<file path="src/rtl/hdmi_i2c_pkg.sv">
// rtl/hdmi_i2c_pkg.sv - shared states, response codes and byte-controller command encodings
package hdmi_i2c_pkg;

  typedef enum logic [2:0] {
    IDLE, ADDR, REG, WDATA, RADDR, RDATA, ERRSTOP, RESP
  } state_t;

  localparam logic [1:0] ERR_OK      = 2'd0;
  localparam logic [1:0] ERR_NACK    = 2'd1;
  localparam logic [1:0] ERR_ARB     = 2'd2;
  localparam logic [1:0] ERR_TIMEOUT = 2'd3;

  // Command bit order: {start, stop, read, write, ack}
  localparam logic [4:0] CMD_NONE        = 5'b00000;
  localparam logic [4:0] CMD_START_WRITE = 5'b10010;
  localparam logic [4:0] CMD_WRITE       = 5'b00010;
  localparam logic [4:0] CMD_WRITE_STOP  = 5'b01010;
  localparam logic [4:0] CMD_READ_NACK   = 5'b01101;
  localparam logic [4:0] CMD_STOP        = 5'b01000;

  function automatic logic [4:0] cmd_for(state_t s);
    case (s)
      ADDR:    cmd_for = CMD_START_WRITE;
      REG:     cmd_for = CMD_WRITE;
      WDATA:   cmd_for = CMD_WRITE_STOP;
      RADDR:   cmd_for = CMD_START_WRITE;
      RDATA:   cmd_for = CMD_READ_NACK;
      ERRSTOP: cmd_for = CMD_STOP;
      default: cmd_for = CMD_NONE;
    endcase
  endfunction

endpackage

</file>
<file path="src/rtl/hdmi_i2c_watchdog.sv">
// rtl/hdmi_i2c_watchdog.sv - per-command cycle counter; expired flags the last allowed cycle
module hdmi_i2c_watchdog #(
  parameter logic [15:0] LIMIT = 16'd50000
) (
  input  logic clk,
  input  logic reset,
  input  logic clear,
  input  logic enable,
  output logic expired
);

  logic [15:0] count;

  always_ff @(posedge clk) begin
    if (reset || clear) begin
      count <= 16'd0;
    end else if (enable && count != 16'hFFFF) begin
      count <= count + 16'd1;
    end
  end

  // Count is 0 in the first cycle a command is visible, so this fires in cycle LIMIT-1
  assign expired = enable && (count == LIMIT - 16'd1);

endmodule

</file>
<file path="src/rtl/hdmi_i2c_txn.sv">
// rtl/hdmi_i2c_txn.sv - I2C register read/write sequencer; I2C_RETRY_EN enables NACK retries
module hdmi_i2c_txn
  import hdmi_i2c_pkg::*;
#(
  parameter logic [15:0] TIMEOUT_CYCLES = 16'd50000,
  parameter int          RETRY_MAX      = 2
) (
  input  logic       clk,
  input  logic       reset,
  input  logic       req_valid,
  output logic       req_ready,
  input  logic       req_rd,
  input  logic [7:0] req_dev,
  input  logic [7:0] req_reg,
  input  logic [7:0] req_wdata,
  output logic       rsp_valid,
  output logic [1:0] rsp_err,
  output logic [7:0] rsp_rdata,
  output logic       i2c_start,
  output logic       i2c_stop,
  output logic       i2c_read,
  output logic       i2c_write,
  output logic       i2c_ack_out,
  output logic [7:0] i2c_din,
  input  logic       i2c_done,
  input  logic       i2c_ack_in,
  input  logic       i2c_al,
  input  logic [7:0] i2c_dout
);

  state_t     state_q, state_d;
  logic       issued_q, issued_d;
  logic [4:0] cmd_q, cmd_d;
  logic [7:0] din_q, din_d, din_sel;
  logic [1:0] err_q, err_d;
  logic [7:0] rdata_q, rdata_d;
  logic       rd_q, rd_d;
  logic [6:0] dev_q, dev_d;
  logic [7:0] reg_q, reg_d;
  logic [7:0] wdata_q, wdata_d;
  logic       expired;
`ifdef I2C_RETRY_EN
  logic [3:0] retry_q, retry_d;
`endif

  hdmi_i2c_watchdog #(.LIMIT(TIMEOUT_CYCLES)) u_watchdog (
    .clk     (clk),
    .reset   (reset),
    .clear   (!issued_q),
    .enable  (issued_q),
    .expired (expired)
  );

  always_ff @(posedge clk) begin
    if (reset) begin
      state_q  <= IDLE;
      issued_q <= 1'b0;
      cmd_q    <= CMD_NONE;
      din_q    <= 8'd0;
      err_q    <= ERR_OK;
      rdata_q  <= 8'd0;
      rd_q     <= 1'b0;
      dev_q    <= 7'd0;
      reg_q    <= 8'd0;
      wdata_q  <= 8'd0;
`ifdef I2C_RETRY_EN
      retry_q  <= 4'd0;
`endif
    end else begin
      state_q  <= state_d;
      issued_q <= issued_d;
      cmd_q    <= cmd_d;
      din_q    <= din_d;
      err_q    <= err_d;
      rdata_q  <= rdata_d;
      rd_q     <= rd_d;
      dev_q    <= dev_d;
      reg_q    <= reg_d;
      wdata_q  <= wdata_d;
`ifdef I2C_RETRY_EN
      retry_q  <= retry_d;
`endif
    end
  end

  always_comb begin
    din_sel = 8'd0;
    case (state_q)
      ADDR:    din_sel = {dev_q, 1'b0};
      REG:     din_sel = reg_q;
      WDATA:   din_sel = wdata_q;
      RADDR:   din_sel = {dev_q, 1'b1};
      default: din_sel = 8'd0;
    endcase
  end

  // issued_q splits each command state into an issue cycle and a wait-for-ack phase;
  // the cycle after ack is always a cleared (all-zero) cycle before the next issue.
  always_comb begin
    state_d  = state_q;
    issued_d = issued_q;
    cmd_d    = cmd_q;
    din_d    = din_q;
    err_d    = err_q;
    rdata_d  = rdata_q;
    rd_d     = rd_q;
    dev_d    = dev_q;
    reg_d    = reg_q;
    wdata_d  = wdata_q;
`ifdef I2C_RETRY_EN
    retry_d  = retry_q;
`endif
    case (state_q)
      IDLE: begin
        if (req_valid) begin
          rd_d     = req_rd;
          dev_d    = req_dev[7:1];
          reg_d    = req_reg;
          wdata_d  = req_wdata;
          err_d    = ERR_OK;
          issued_d = 1'b0;
          state_d  = ADDR;
`ifdef I2C_RETRY_EN
          retry_d  = 4'd0;
`endif
        end
      end
      RESP: state_d = IDLE;
      default: begin
        if (i2c_al) begin
          cmd_d    = CMD_NONE;
          din_d    = 8'd0;
          issued_d = 1'b0;
          err_d    = ERR_ARB;
          state_d  = RESP;
        end else if (!issued_q) begin
          cmd_d    = cmd_for(state_q);
          din_d    = din_sel;
          issued_d = 1'b1;
        end else if (i2c_done) begin
          cmd_d    = CMD_NONE;
          din_d    = 8'd0;
          issued_d = 1'b0;
          case (state_q)
            ADDR:  state_d = i2c_ack_in ? ERRSTOP : REG;
            REG:   state_d = i2c_ack_in ? ERRSTOP : (rd_q ? RADDR : WDATA);
            RADDR: state_d = i2c_ack_in ? ERRSTOP : RDATA;
            WDATA: begin
              err_d   = i2c_ack_in ? ERR_NACK : ERR_OK;
              state_d = RESP;
            end
            RDATA: begin
              rdata_d = i2c_dout;
              err_d   = ERR_OK;
              state_d = RESP;
            end
            ERRSTOP: begin
`ifdef I2C_RETRY_EN
              if (int'(retry_q) < RETRY_MAX) begin
                retry_d = retry_q + 4'd1;
                state_d = ADDR;
              end else begin
                err_d   = ERR_NACK;
                state_d = RESP;
              end
`else
              err_d   = ERR_NACK;
              state_d = RESP;
`endif
            end
            default: state_d = IDLE;
          endcase
        end else if (expired) begin
          cmd_d    = CMD_NONE;
          din_d    = 8'd0;
          issued_d = 1'b0;
          err_d    = ERR_TIMEOUT;
          state_d  = RESP;
        end
      end
    endcase
  end

  assign req_ready   = (state_q == IDLE);
  assign rsp_valid   = (state_q == RESP);
  assign rsp_err     = err_q;
  assign rsp_rdata   = rdata_q;
  assign i2c_start   = cmd_q[4];
  assign i2c_stop    = cmd_q[3];
  assign i2c_read    = cmd_q[2];
  assign i2c_write   = cmd_q[1];
  assign i2c_ack_out = cmd_q[0];
  assign i2c_din     = din_q;

endmodule

</file>
<file path="config.mk">
export PLATFORM = ihp-sg13g2
export DESIGN_NAME = hdmi_i2c_txn
export DESIGN_NICKNAME = d
export VERILOG_FILES = /design/src/rtl/hdmi_i2c_pkg.sv /design/src/rtl/hdmi_i2c_watchdog.sv /design/src/rtl/hdmi_i2c_txn.sv
export SDC_FILE = /design/constraint.sdc
export NUM_CORES = 1
export LEC_CHECK = 0
export BUFFER_PORTS_ARGS = -buffer_cell sg13g2_buf_2
export CAP_MARGIN = 20
export CORE_MARGIN = 22
export CORE_UTILIZATION = 52
export CTS_BUF_LIST = sg13g2_buf_4
export CTS_CLUSTER_SIZE = 5
export DETAILED_ROUTE_END_ITERATION = 6
export PLACE_DENSITY = 0.77
export SLEW_MARGIN = 20
export SYNTH_ARGS = -nofsm -noshare
export SYNTH_HDL_FRONTEND = slang
export SYNTH_HIERARCHICAL = 1
export SYNTH_SLANG_ARGS = --single-unit
</file>
<file path="constraint.sdc">
create_clock -name clk -period 1.4 [get_ports clk]
set_clock_uncertainty 0.2 [all_clocks]
set_input_delay 0.28 -clock clk [delete_from_list [all_inputs] [get_ports clk]]
set_output_delay 0.28 -clock clk [all_outputs]
set_load 0.01 [all_outputs]
</file>
**Yosys cells after proc, flatten, opt, wreduce, memory -nomap -nowiden**

Cells that the tools add are included.

- Word-level logic and storage cells: 80
- Register bits after elaboration: 67
- Output and inout port bits: 25

- Reduce and logical (&&, ||, !) cells: 18
- Equality and inequality tests: 12
- Bitwise logic cells: 3
- Multiplexer cells: 35
- Add/subtract/negate cells: 1

Operators with widths:

| operator | number |
|---|---|
| $mux 8 | 4 |
| $pmux 8 s4 | 1 |
| $pmux 5 s5 | 1 |
| $mux 3 | 8 |
| $mux 5 | 4 |
| $add 16x1->16 const B | 1 |
| $eq 16x16->1 const B | 1 |
| $ne 16x16->1 const B | 1 |
| $eq 3x3->1 const B | 4 |
| $mux 2 | 6 |
| $pmux 3 s4 | 1 |
| $reduce_and 5->1 | 2 |
| $reduce_bool 4->1 | 2 |
| $eq 3x2->1 const B | 2 |
| $mux 1 | 6 |
| $ne 6x2->1 const B | 1 |
| $pmux 2 s3 | 1 |
| $pmux 3 s2 | 1 |
| $reduce_and 2->1 | 3 |
| $reduce_bool 5->1 | 1 |
| $ne 4x3->1 const B | 1 |
| $pmux 2 s2 | 1 |
| $reduce_or 2->1 | 2 |
| $eq 3x1->1 const B | 1 |
| 10 further kinds | 13 |

**Logic depth before layout (Yosys ltp)**

Gate-level depths: netlist (run 1).

- Word-level depth: 7
- Gate-level depth with buffers: 8
- Gate-level depth less buffers: 8

**Modules after synthesis**

The synthesis (run 1) kept the hierarchy.

Modules (own cells, without submodules):

| module | area each (um^2) | instances | cells an instance |
|---|---|---|---|
| hdmi_i2c_txn | 4892.9 | 1 | 313 |
| hdmi_i2c_watchdog | 1627.5 | 1 | 101 |

**Worst setup path before layout (run 1)**

Ideal clock, no wire load.

- Path type: register -> register
- Start: register issued_q
- End: register err_q[0] (netlist: rsp_err[0])
- Slack: -0.090 ns
- Path buffers: 0
- Cell stages (with the launch flop): 9
- Arrival time: 1.172 ns
- Period minus slack after synthesis: 1.490 ns
- Setup time: 0.118 ns
- Cell sequence: dfrbpq_1 > and4_1 > and2_1 > and4_1 > or2_1 > a21oi_2 > nor3_1 > nor3_1 > mux2_1

- Cells in the longest elaborated chain, start to end: 3

Ends and longest elaborated chain:

| item | RTL line | text |
|---|---|---|
| start, declared | hdmi_i2c_txn.sv:32 | `logic issued_q, issued_d;` |
| start signal, assigned | hdmi_i2c_txn.sv:71 | `issued_q <= issued_d;` |
| $logic_and 1x1->1 | hdmi_i2c_watchdog.sv:23 | `assign expired = enable && (count == LIMIT - 16'd1);` |
| named net expired | hdmi_i2c_txn.sv:41 | `logic expired;` |
| $reduce_bool 4->1 (no line) | -- |  |
| $reduce_and 5->1 (no line) | -- |  |
| end signal, assigned | hdmi_i2c_txn.sv:74 | `err_q <= err_d;` |
| end, declared | hdmi_i2c_txn.sv:35 | `logic [1:0] err_q, err_d;` |

The timed path passes the listed nets, and every way through them passes these cells.
A chain may end at the register's enable or synchronous reset.

**Worst setup path after layout (run 1)**

- Start: register u_watchdog.count[0]
- End: register state_q[0]

- Cells in the longest elaborated chain, start to end: 4

Ends and longest elaborated chain:

| item | RTL line | text |
|---|---|---|
| start, declared | hdmi_i2c_watchdog.sv:12 | `logic [15:0] count;` |
| start signal, assigned | hdmi_i2c_watchdog.sv:18 | `count <= count + 16'd1;` |
| $eq 16x16->1 | hdmi_i2c_watchdog.sv:23 |  |
| $logic_and 1x1->1 | hdmi_i2c_watchdog.sv:23 |  |
| named net expired | hdmi_i2c_txn.sv:41 |  |
| $reduce_bool 5->1 (no line) | -- |  |
| $reduce_and 3->1 (no line) | -- |  |
| end signal, assigned | hdmi_i2c_txn.sv:70 | `state_q <= state_d;` |
| end, declared | hdmi_i2c_txn.sv:31 | `state_t state_q, state_d;` |

The timed path passes the listed nets, and every way through them passes these cells.

==> results of run 1 <==
-- power groups by stage --
stage          Combinational, mW  Sequential [mW]  Clock [mW]
6_report                   0.739             2.73       0.951
5_1_grt                    0.798             2.74        1.06
4_1_cts                    0.698             2.73       0.974
3_5_place_dp               0.625             2.76           0
3_3_place_gp               0.609             2.75           0
2_1_floorplan              0.459             2.75           0
-- cells by family (layout without fill, tap and decap cells) --
family                 count (synthesis)  count (layout)  share of synthesized area [%]
AO/OA/AOI/OAI                        110             110                          15.94
XOR/XNOR                               2               2                         0.4452
buffers and inverters                 40             225                          6.094
flip-flops                            66              66                          49.59
multiplexers                          11              11                          3.061
other                                  2              66                         0.2226
AND/OR/NAND/NOR                      183             183                          24.65
-- layer usage --
metal | wire length (µm) | GRT usage, %
Metal3 | 6203 | 12.69
Metal4 | 817 | 0.1338
Metal5 | 13 | 0
Metal2 | 7708 | 21.80
-- cells in the mapped netlist --
master,instances
buf_8,5
buf_4,1
nor4_1,5
nor2b_1,9
nor2b_2,1
inv_2,1
and3_1,2
nor2_1,17
buf_2,4
a22oi_1,13
o21ai_1,37
nor3_1,12
buf_1,13
a21oi_1,56
or3_1,1
nand4_1,5
nand2b_1,2
tiehi,2
buf_16,1
and2_1,10
or2_1,3
nand2_1,84
nor3_2,3
nand3_1,13
nor2_2,2
nand3b_1,2
xor2_1,2
a221oi_1,1
a21oi_2,1
mux2_1,11
dfrbpq_1,66
and4_1,8
or4_1,1
nand2_2,2
inv_1,15
nor4_2,1
a21o_1,2
-- sequential cells by signal, summed over array words and instances, names as in the netlist --
name and cells:
rd_q 1, cmd_q 4, rsp_err 2, rsp_rdata 8
state_q 3, i2c_din 8, reg_q 8, issued_q 1
u_watchdog/count 16, wdata_q 8, dev_q 7
-- worst max-delay path by stage --
stage                                   start    endpoint  slack, ns  depth (start not counted)
final                     u_watchdog/count[0]  state_q[0]      -0.06                          8
after floorplan           u_watchdog/count[0]  rsp_err[0]      -0.03                          8
after global placement    u_watchdog/count[0]  rsp_err[1]      -0.05                          8
after global routing      u_watchdog/count[0]  rsp_err[0]      -0.12                          8
after detailed placement  u_watchdog/count[0]    cmd_q[1]      -0.07                          8
after CTS                 u_watchdog/count[0]  rsp_err[0]      -0.06                          8
-- final cells by class --
type	instances	area share (%)
Multi-Input combinational cell	306	33.33
Clock buffer	17	2.760
Inverter	16	0.9945
Sequential cell	66	36.25
Timing Repair Buffer	178	20.46
Clock inverter	14	0.8524
Tie cell	66	5.358
-- timing repair --
item                                    CTS  global route
gates resized for setup                   4            18
endpoints found under the setup margin   14            41
setup buffers                             6             5
pin swaps                                 4             7
hold buffers                             33             0
hold endpoints to repair                 35             0
-- worst max-delay path, delay by kind of cell (launching register included) --
family	cells	cell delay, ns
AND/OR/NAND/NOR	5	0.46
AO/OA/AOI/OAI	3	0.46
flip-flops	1	0.19
==> flow_summary.toml, run 1 <==
[power]
power_leakage_nw = 261.4
power.clock.fraction_pct = 21.5
pwr-share-seq_pct = 61.8
sw_frac_of_total_pct = 20.87
totalPowerFinal_mw = 4.421
power.share.combinational_pct = 16.7
peakVddDrop_mv = 12.82
power.density_mw_per_mm2 = 494.5
p_int_mw = 3.498
netSwitchingPower_mw = 0.9225

[logic_synthesis]
post-synth-top-area-fraction_pct = 49.59
synth.cell_area_mm2 = 0.006521
synth_seq_area_share_pct = 49.59
synth.distinct_cells = 37
synthTopCellsByArea = "dfrbpq_1, nand2_1, a21oi_1"
synth_largest_area_cell = "dfrbpq_1"
mapped_cells = 414
synth.avg_cell_area_um2 = 15.75
synth_warnings = 4
ys_ff_latch = 66

[route]
route.vias.total = 3719
first_pass_iters = 5
initialDrtViolationCount = 279
post_drt_wl_per_cell_um = 22.24
detail_route.vias_per_cell = 5.609
detail_route.wirelength_um = 14740
ant_nets = 0
drcViolationCount = 0

[worst_setup_path]
worst-path-max-fanout = 7
slowest_stage = "dfrbpq_2"
critical_path_class = "reg2reg"
data_arrival_time_at_the_worst_slack_endpoint_ns = 1.40
rr_startpoint = "u_watchdog/count[0]"
timing.critical_path.required_ns = 1.34
timing.critical_path.slowest_cell_delay_ns = 0.19
rr_endpoint = "state_q[0]"
cp_cell_sequence = "and4_1 -> and2_2 -> and4_1 -> or2_1 -> a21oi_2 -> a21o_1 -> nand3_1 -> a221oi_1"
cell_depth_of_the_worst_flop_to_flop_path = 8
r2r_setup_slack_ns = -0.06
critical_path.most_common_cell = "and4_1"
setup.worst_path.start_class = "register"
endpoint_kind = "register"

[hold_path]
timing.hold.worst_path_depth = 2
worst_hold_path_type = "reg2reg"
hold_start = "i2c_din[4]"
timing.hold.worst_endpoint = "i2c_din[4]"

[placement]
port_buffers = 62
place_congestion = 0.5376
post_dp_cell_area_mm2 = 0.007869
place_ws_ns = -0.06990
placedCellCount = 589
dp_hpwl_um = 10710

[global_route]
grt_antenna_before_repair = 0
grt_util_all_layers_pct = 8.369
grt_start_max_net_pins = 17
global_route.overflow_total = 0
grt_pass1_vias = 3708
grt_first_pass_wirelength_um = 22970

[clocking]
cts-htree-levels = 4
clock_sink_count = 66
ctsRootBufferMaster = "buf_4"
clk-insertion-delay-late_ns = 0.28
register_clock_pin_slew_on_the_reported_worst_setup_and_hold_paths_ns = 0.04
clock_tree_from_tritoncts = "done"
cts_made_buffers = 17
clock_path_buffers = 2

[die]
die_x_extent_um = 156.0
starting_density_of_the_core_pct = 53.19
num_io_pins = 64
number_of_well_taps = 0
core_area_mm2 = 0.01226
floorplan.die_area_mm2 = 0.02433
placementRows = 29
die_h_um = 156.0

[sta]
achievable_frequency_ghz = 0.6849
finalSetupTns_ns = -0.2246
layout_worst_path_cycle_share_pct = 104.3
rsz0062_at_grt = "true"
fanout_violations = 1
final_critical_path_setup_slack_ns = -0.06002
timing.final.crit_period_ns = 1.460
max-slew-margin-rel_pct = 90.82
max_slew.worst_pin.slew_ns = 0.2301
hold_viol = 0
report.final.setup_viol = 6
finalMaxSlewViolations = 0
worst_case_hold_slack_ns = 0.09774

[layout]
sequential_cell_area_mm2 = 0.003241
layout_commonest_cell = "nand2_1"
area_delta_synth_final_pct = 37.09
fillerInstances = 564
drive_above_1_share_pct = 19.61
final_core_util_pct = 72.92
design.final.nets = 690
multiInputGateArea_mm2 = 0.002979
commonest_cells_after_routing_fill_and_taps_aside = "nand2_1, buf_2, tiehi"
finalInstanceArea_mm2 = 0.008940
antenna-diode-count = 0
post_layout_nonfiller_instances = 663

[job]
maxCapViolCount = 0

[status]
violated_checks = "max-fanout violations, negative setup slack"
run_status = "finished, violations left"
Note: power is estimated with default switching activity, not from simulation.
==> inputs of run 2 (changes only) <==
ABC_AREA = 1   (was not set)
==> run 2 against run 1 <==
  * The flow still finishes with violations (max-fanout violations, negative setup slack)
  * Setup slack worse by 0.14 ns
  * First-iteration DRC count shrank 24%
  * Final cell count shrank 0.60%
  * Synthesized cell count is 0.72% higher
  * Count of clock-buffer cells in the layout unchanged
  * Final area is 1.4% lower
  * Clock power barely moved
  * Sequential share of layout area grew 0.58 points
  * Synthesized area fell by 2.6%
  * Sequential power is 8.1% higher
  * Critical endpoint is now u_watchdog/count[7]
  * Highest routed layer is now Metal4
==> flow_summary.toml, run 2 <==
[status]
run_status = "finished, violations left"
violated_checks = "max-fanout violations, negative setup slack"

[worst_setup_path]
setup.worst_path.start_class = "register"
critical_path_class = "reg2reg"
cell_depth_of_the_worst_flop_to_flop_path = 12
timing.critical_path.slowest_cell_delay_ns = 0.19
cp.buffers_inverters = 2
cpLargestDelayFamily = "simple AND/OR/NAND/NOR gates"
critical_path.most_common_cell = "nand3_1"
rr_startpoint = "u_watchdog/count[1]"
slowest_stage = "dfrbpq_2"
worst-path-max-fanout = 6
cp_cell_sequence = "nand2_2 -> nor3_2 -> nand3_1 -> nor3_2 -> nand3_1 -> nor3_2 -> nand3_1 -> buf_4 -> buf_2 -> nand3_1 -> nand2_1 -> nor2b_1"
endpoint_kind = "register"
cp_launch_point = "u_watchdog/count[1]"
data_arrival_time_at_the_worst_slack_endpoint_ns = 1.56
path_depth = 12
timing.critical_path.required_ns = 1.36

[logic_synthesis]
mapped_cells = 417
post_synth_most_frequent_cells = "dfrbpq_1, nand2_1, inv_1"
synth.most_common_cell = "dfrbpq_1"
synth_warnings = 4
synth_largest_area_cell = "dfrbpq_1"
muxShareOfSynthArea_pct = 0
synth-compound-area-share_pct = 18.69
synth_top_flop_cell = "dfrbpq_1"
synth_seq_area_share_pct = 50.93
post_synth_and_or_nand_nor_area_fraction_pct = 18.95
synth-xor-area-share_pct = 1.143
synth.avg_cell_area_um2 = 15.22
synthTopCellsByArea = "dfrbpq_1, nand2_1, a21oi_1"
synth.cell_area_mm2 = 0.006349
post-synth-top-area-fraction_pct = 50.93
synth.distinct_cells = 29
synth_comb_area_leader = "simple AND/OR/NAND/NOR gates"
ys_ff_latch = 66

[die]
number_of_well_taps = 0
die_x_extent_um = 154.5
floorplan.die_area_mm2 = 0.02387
die_h_um = 154.5
placementRows = 29
num_io_pins = 64
core_area_mm2 = 0.01210
starting_density_of_the_core_pct = 52.46

[route]
detail_route.wirelength_um = 13290
wl_metal3_um = 5209
drcViolationCount = 0
post_drt_wl_per_cell_um = 20.17
uppermost_metal_layer_occupied_by_signal_nets = "Metal4"
route.vias.total = 3400
initialDrtViolationCount = 213
ant_nets = 0
first_pass_iters = 4
metal2Wirelength_um = 7509
detailroute.wirelength.metal4_um = 573
detail_route.vias_per_cell = 5.159

[layout]
area_delta_synth_final_pct = 38.90
finalInstanceArea_mm2 = 0.008818
antenna-diode-count = 0
drive_above_1_share_pct = 31.87
post_layout_nonfiller_instances = 659
largest_reg_flops = 16
layout_commonest_cell = "buf_2"
commonest_cells_after_routing_fill_and_taps_aside = "buf_2, inv_1, tiehi"
max_flop_register = "u_watchdog/count"
design.final.nets = 686

[clocking]
cts-htree-levels = 4
clock_path_buffers = 2
clock_tree_from_tritoncts = "done"
ctsRootBufferMaster = "buf_4"
clock_sink_count = 66
register_clock_pin_slew_on_the_reported_worst_setup_and_hold_paths_ns = 0.04
clk-insertion-delay-late_ns = 0.29
cts_made_buffers = 17

[hold_path]
hold_start = "req_wdata[1]"
timing.hold.worst_path_depth = 3
worst_hold_path_type = "in2reg"

[sta]
max_slew.worst_pin.slew_ns = 0.2788
finalMaxSlewViolations = 0
layout_worst_path_cycle_share_pct = 114.2
worst_case_hold_slack_ns = 0.01551
max-slew-margin-rel_pct = 88.88
rsz0062_at_grt = "true"
hold_viol = 0
fanout_violations = 1
report.final.setup_viol = 34
timing.final.crit_period_ns = 1.599
achievable_frequency_ghz = 0.6255
final_critical_path_setup_slack_ns = -0.1987

[global_route]
grt_first_pass_wirelength_um = 20550
grt_antenna_before_repair = 0
grt_pass1_vias = 3429
global_route.overflow_total = 0
grt_util_all_layers_pct = 7.579
grt_start_max_net_pins = 17

[placement]
place_congestion = 0.5170
placedCellCount = 586
post_dp_cell_area_mm2 = 0.007659
port_buffers = 62
dp_hpwl_um = 9575

[job]
maxCapViolCount = 0

[power]
power_leakage_nw = 261.4
peakVddDrop_mv = 11.80
totalPowerFinal_mw = 5.232
power.density_mw_per_mm2 = 593.3
## run 2: cell types whose count changed after synthesis, moves of 6 or more
cell,delta
a21oi_2,+19
o21ai_1,+6
and4_1,-8
nand3_1,+11
and2_1,-7
nor2b_1,-6
a21oi_1,-11
mux2_1,-11
inv_1,+45
nand2_1,-19
## run 2: report_power, final
group | internal (mW) | switching (mW)
Clock | 0.471 | 0.477
Sequential | 2.87 | 0.0794
Combinational | 0.587 | 0.750
Total | 3.93 | 1.31
## run 2: cells by family (layout without fill, tap and decap cells)
kind of cell | count (synthesis) | in the layout
AND/OR/NAND/NOR | 141 | 141
AO/OA/AOI/OAI | 117 | 117
buffers and inverters | 86 | 264
flip-flops | 66 | 66
XOR/XNOR | 5 | 5
other | 2 | 66
## run 2: final timing paths
kind | slack (ns) | to
setup / recovery | -0.20 | u_watchdog/count[7]
hold / removal | 0.02 | wdata_q[1]
setup reg to reg | -0.20 | u_watchdog/count[7]
hold reg to reg | 0.09 | rsp_rdata[6]
## run 2: metal layers
layer / vias up / GRT usage, %
Metal1: 1817 / -
Metal4: 0 / 0.3288
Metal5: - / 0
Metal3: 106 / 10.63
Metal2: 1477 / 20.66
## run 2: worst register-to-register path: cells and delay by family (launching register included)
kind / cells / stage delay (ns)
buffers and inverters: 2 / 0.21
and+or+nand+nor: 10 / 0.89
DFF: 1 / 0.19
## run 2: final cells by class
class,instances,area [µm²]
clock inverters,14,76.20
flip-flops and latches,66,3248
repair buffers,166,1695
inverters,67,395.5
tie cells,66,479.0
multi-input cells,263,2678
clock buffers,17,246.8
fillers,552,3284
## run 2: what timing repair did
item,4_1_cts,5_1_grt
pin swaps,16,17
resized for setup,48,28
endpoints found under the setup margin,35,43
endpoints found under the hold margin,11,11
hold buffers,9,11
setup buffers,14,10
## run 2: metrics by stage
stage / setup TNS, ns / utilization (%) / setup slack, ns
6_report: -4.386 / 72.86 / -0.1987
5_1_grt: -8.145 / 72.86 / -0.3636
4_1_cts: -5.069 / 69.97 / -0.2140
3_5_place_dp: -3.615 / 63.28 / -0.1912
3_3_place_gp: -2.129 / 63.28 / -0.1306
2_1_floorplan: -2.798 / - / -0.2331
==> inputs of run 3 (changes only) <==
CORE_MARGIN = not set   (was 22)
==> run 3 against run 2 <==
  * The flow still finishes with violations (max-fanout violations, negative setup slack)
  * Non-clock buffer count decreased by 3
  * Hold slack better by 0.0080 ns
  * Sequential power hardly changed
  * Combinational power down 19%
  * Global-route usage increased by 0.48 points
  * Total power is 5.1% lower
  * First-iteration DRC count decreased by 25%
  * Die area shrank 11%
==> flow_summary.toml, run 3 (synthesized netlist as in run 2, its figures left out) <==
[status]
run_status = "finished, violations left"
violated_checks = "max-fanout violations, negative setup slack"

[clocking]
ctsRootBufferMaster = "buf_4"
cts-htree-levels = 4
clock_path_buffers = 2
clock_tree_from_tritoncts = "done"
clk-insertion-delay-late_ns = 0.28
clock_sink_count = 66
cts_made_buffers = 17
register_clock_pin_slew_on_the_reported_worst_setup_and_hold_paths_ns = 0.05

[sta]
finalSetupTns_ns = -4.694
layout_worst_path_cycle_share_pct = 118.1
final_critical_path_setup_slack_ns = -0.2535
finalMaxSlewViolations = 0
hold_viol = 0
max_slew.worst_pin.slew_ns = 0.2099
max-slew-margin-rel_pct = 91.63
rsz0062_at_grt = "true"
timing.final.crit_period_ns = 1.653
report.final.setup_viol = 33
fanout_violations = 1
achievable_frequency_ghz = 0.6048

[hold_path]
worst_hold_path_type = "in2reg"

[die]
number_of_well_taps = 0
floorplan.die_area_mm2 = 0.02117
num_io_pins = 64
starting_density_of_the_core_pct = 54.57
core_area_mm2 = 0.01163
placementRows = 28
die_x_extent_um = 145.5
die_h_um = 145.5

[job]
maxCapViolCount = 0

[global_route]
grt_antenna_before_repair = 0
grt_util_all_layers_pct = 8.059
grt_first_pass_wirelength_um = 19790
grt_pass1_vias = 3318
global_route.overflow_total = 0
grt_start_max_net_pins = 17

[layout]
drive_above_1_share_pct = 25.00
largest_reg_flops = 16
sequential_cell_area_mm2 = 0.003246
design.final.nets = 683
antenna-diode-count = 0
max_flop_register = "u_watchdog/count"
commonest_cells_after_routing_fill_and_taps_aside = "inv_1, buf_1, buf_2"
multiInputGateArea_mm2 = 0.002544
post_layout_nonfiller_instances = 656
area_delta_synth_final_pct = 34.75
fillerInstances = 527

[worst_setup_path]
setup.worst_path.start_class = "register"
worst-path-max-fanout = 2
data_arrival_time_at_the_worst_slack_endpoint_ns = 1.62
critical_path_class = "reg2reg"
endpoint_kind = "register"
timing.critical_path.required_ns = 1.36

[route]
route.vias.total = 3330
detail_route.wirelength_um = 12470
detail_route.vias_per_cell = 5.076
metal2Wirelength_um = 7050
wl_metal3_um = 4945
ant_nets = 0
drcViolationCount = 0
detailroute.wirelength.metal4_um = 469
initialDrtViolationCount = 160
post_drt_wl_per_cell_um = 19.01
first_pass_iters = 4

[placement]
placedCellCount = 583
dp_hpwl_um = 9391
port_buffers = 62
place_congestion = 0.4972

[power]
power_leakage_nw = 245.4
totalPowerFinal_mw = 4.966
peakVddDrop_mv = 7.623
power.density_mw_per_mm2 = 580.4
-- run 3: changes by cell type in the layout (fill, tap and decap cells not counted), moves of 2 or more --
cell	change
nor2_2	-2
inv_2	-4
dlygate4sd3_1	-3
nor2_1	+2
nand2_2	-16
inv_1	+3
buf_2	-8
a21oi_2	-11
a21oi_1	+11
buf_4	-2
nand2_1	+16
buf_1	+12
-- run 3: layer usage --
metal / vias up / global-route usage, % / share of wire [%]
Metal5: - / 0 / 0.064
Metal4: 2 / 0 / 3.8
Metal2: 1440 / 21.47 / 57
Metal3: 78 / 11.96 / 40
Metal1: 1810 / - / -
-- run 3: final timing paths --
path	cells after the start	slack, ns	endpoint	startpoint
max	15	-0.25	u_watchdog/count[7]	u_watchdog/count[1]
min	3	0.02	reg_q[5]	req_reg[5]
max reg2reg	15	-0.25	u_watchdog/count[7]	u_watchdog/count[1]
min reg2reg	2	0.09	rsp_rdata[4]	rsp_rdata[4]
-- run 3: final cells by class --
cell class | instances | share of cell area, %
inverter | 67 | 4.687
clock inverter | 14 | 0.8908
clock buffer | 17 | 2.884
multi-input combinational | 263 | 29.73
sequential | 66 | 37.94
tie | 66 | 5.599
timing repair buffer | 163 | 18.26
-- run 3: worst max-delay path: stages, from the launching register on --
cell and delay [ns]:
dfrbpq_2 0.20, nand2_2 0.06, nor3_2 0.09, nand3_1 0.13, buf_1 0.10, buf_1 0.07
buf_1 0.07, buf_1 0.07, buf_1 0.07, buf_1 0.07, buf_1 0.07, buf_1 0.07
nor3_2 0.08, nand2_2 0.07, nand2_1 0.04, nor2b_1 0.09
-- run 3: through the flow --
stage	setup slack, ns	area (µm²)	hold slack [ns]	util [%]
floorplan	-0.2331	6819	0.06572	-
global placement	-0.1426	7617	0.07288	65.47
detailed placement	-0.2122	7617	0.07670	65.47
CTS	-0.2151	8295	0.0004214	71.30
global route	-0.3810	8555	0.004981	73.53
finish	-0.2535	8555	0.02352	73.53
-- run 3: where the power goes --
group / total, mW / internal (mW) / switching, mW
clock: 0.941 / 0.471 / 0.470
sequential: 2.94 / 2.87 / 0.0774
combinational: 1.08 / 0.426 / 0.654
total: 4.97 / 3.76 / 1.20
-- run 3: timing repair --
item                                    in CTS  in global routing
endpoints found under the hold margin       13                  6
pin swaps                                    6                  7
setup buffers                               17                  9
hold buffers                                11                  6
endpoints found under the setup margin      35                 36
cloned                                       0                  0
resized for setup                           13                 22
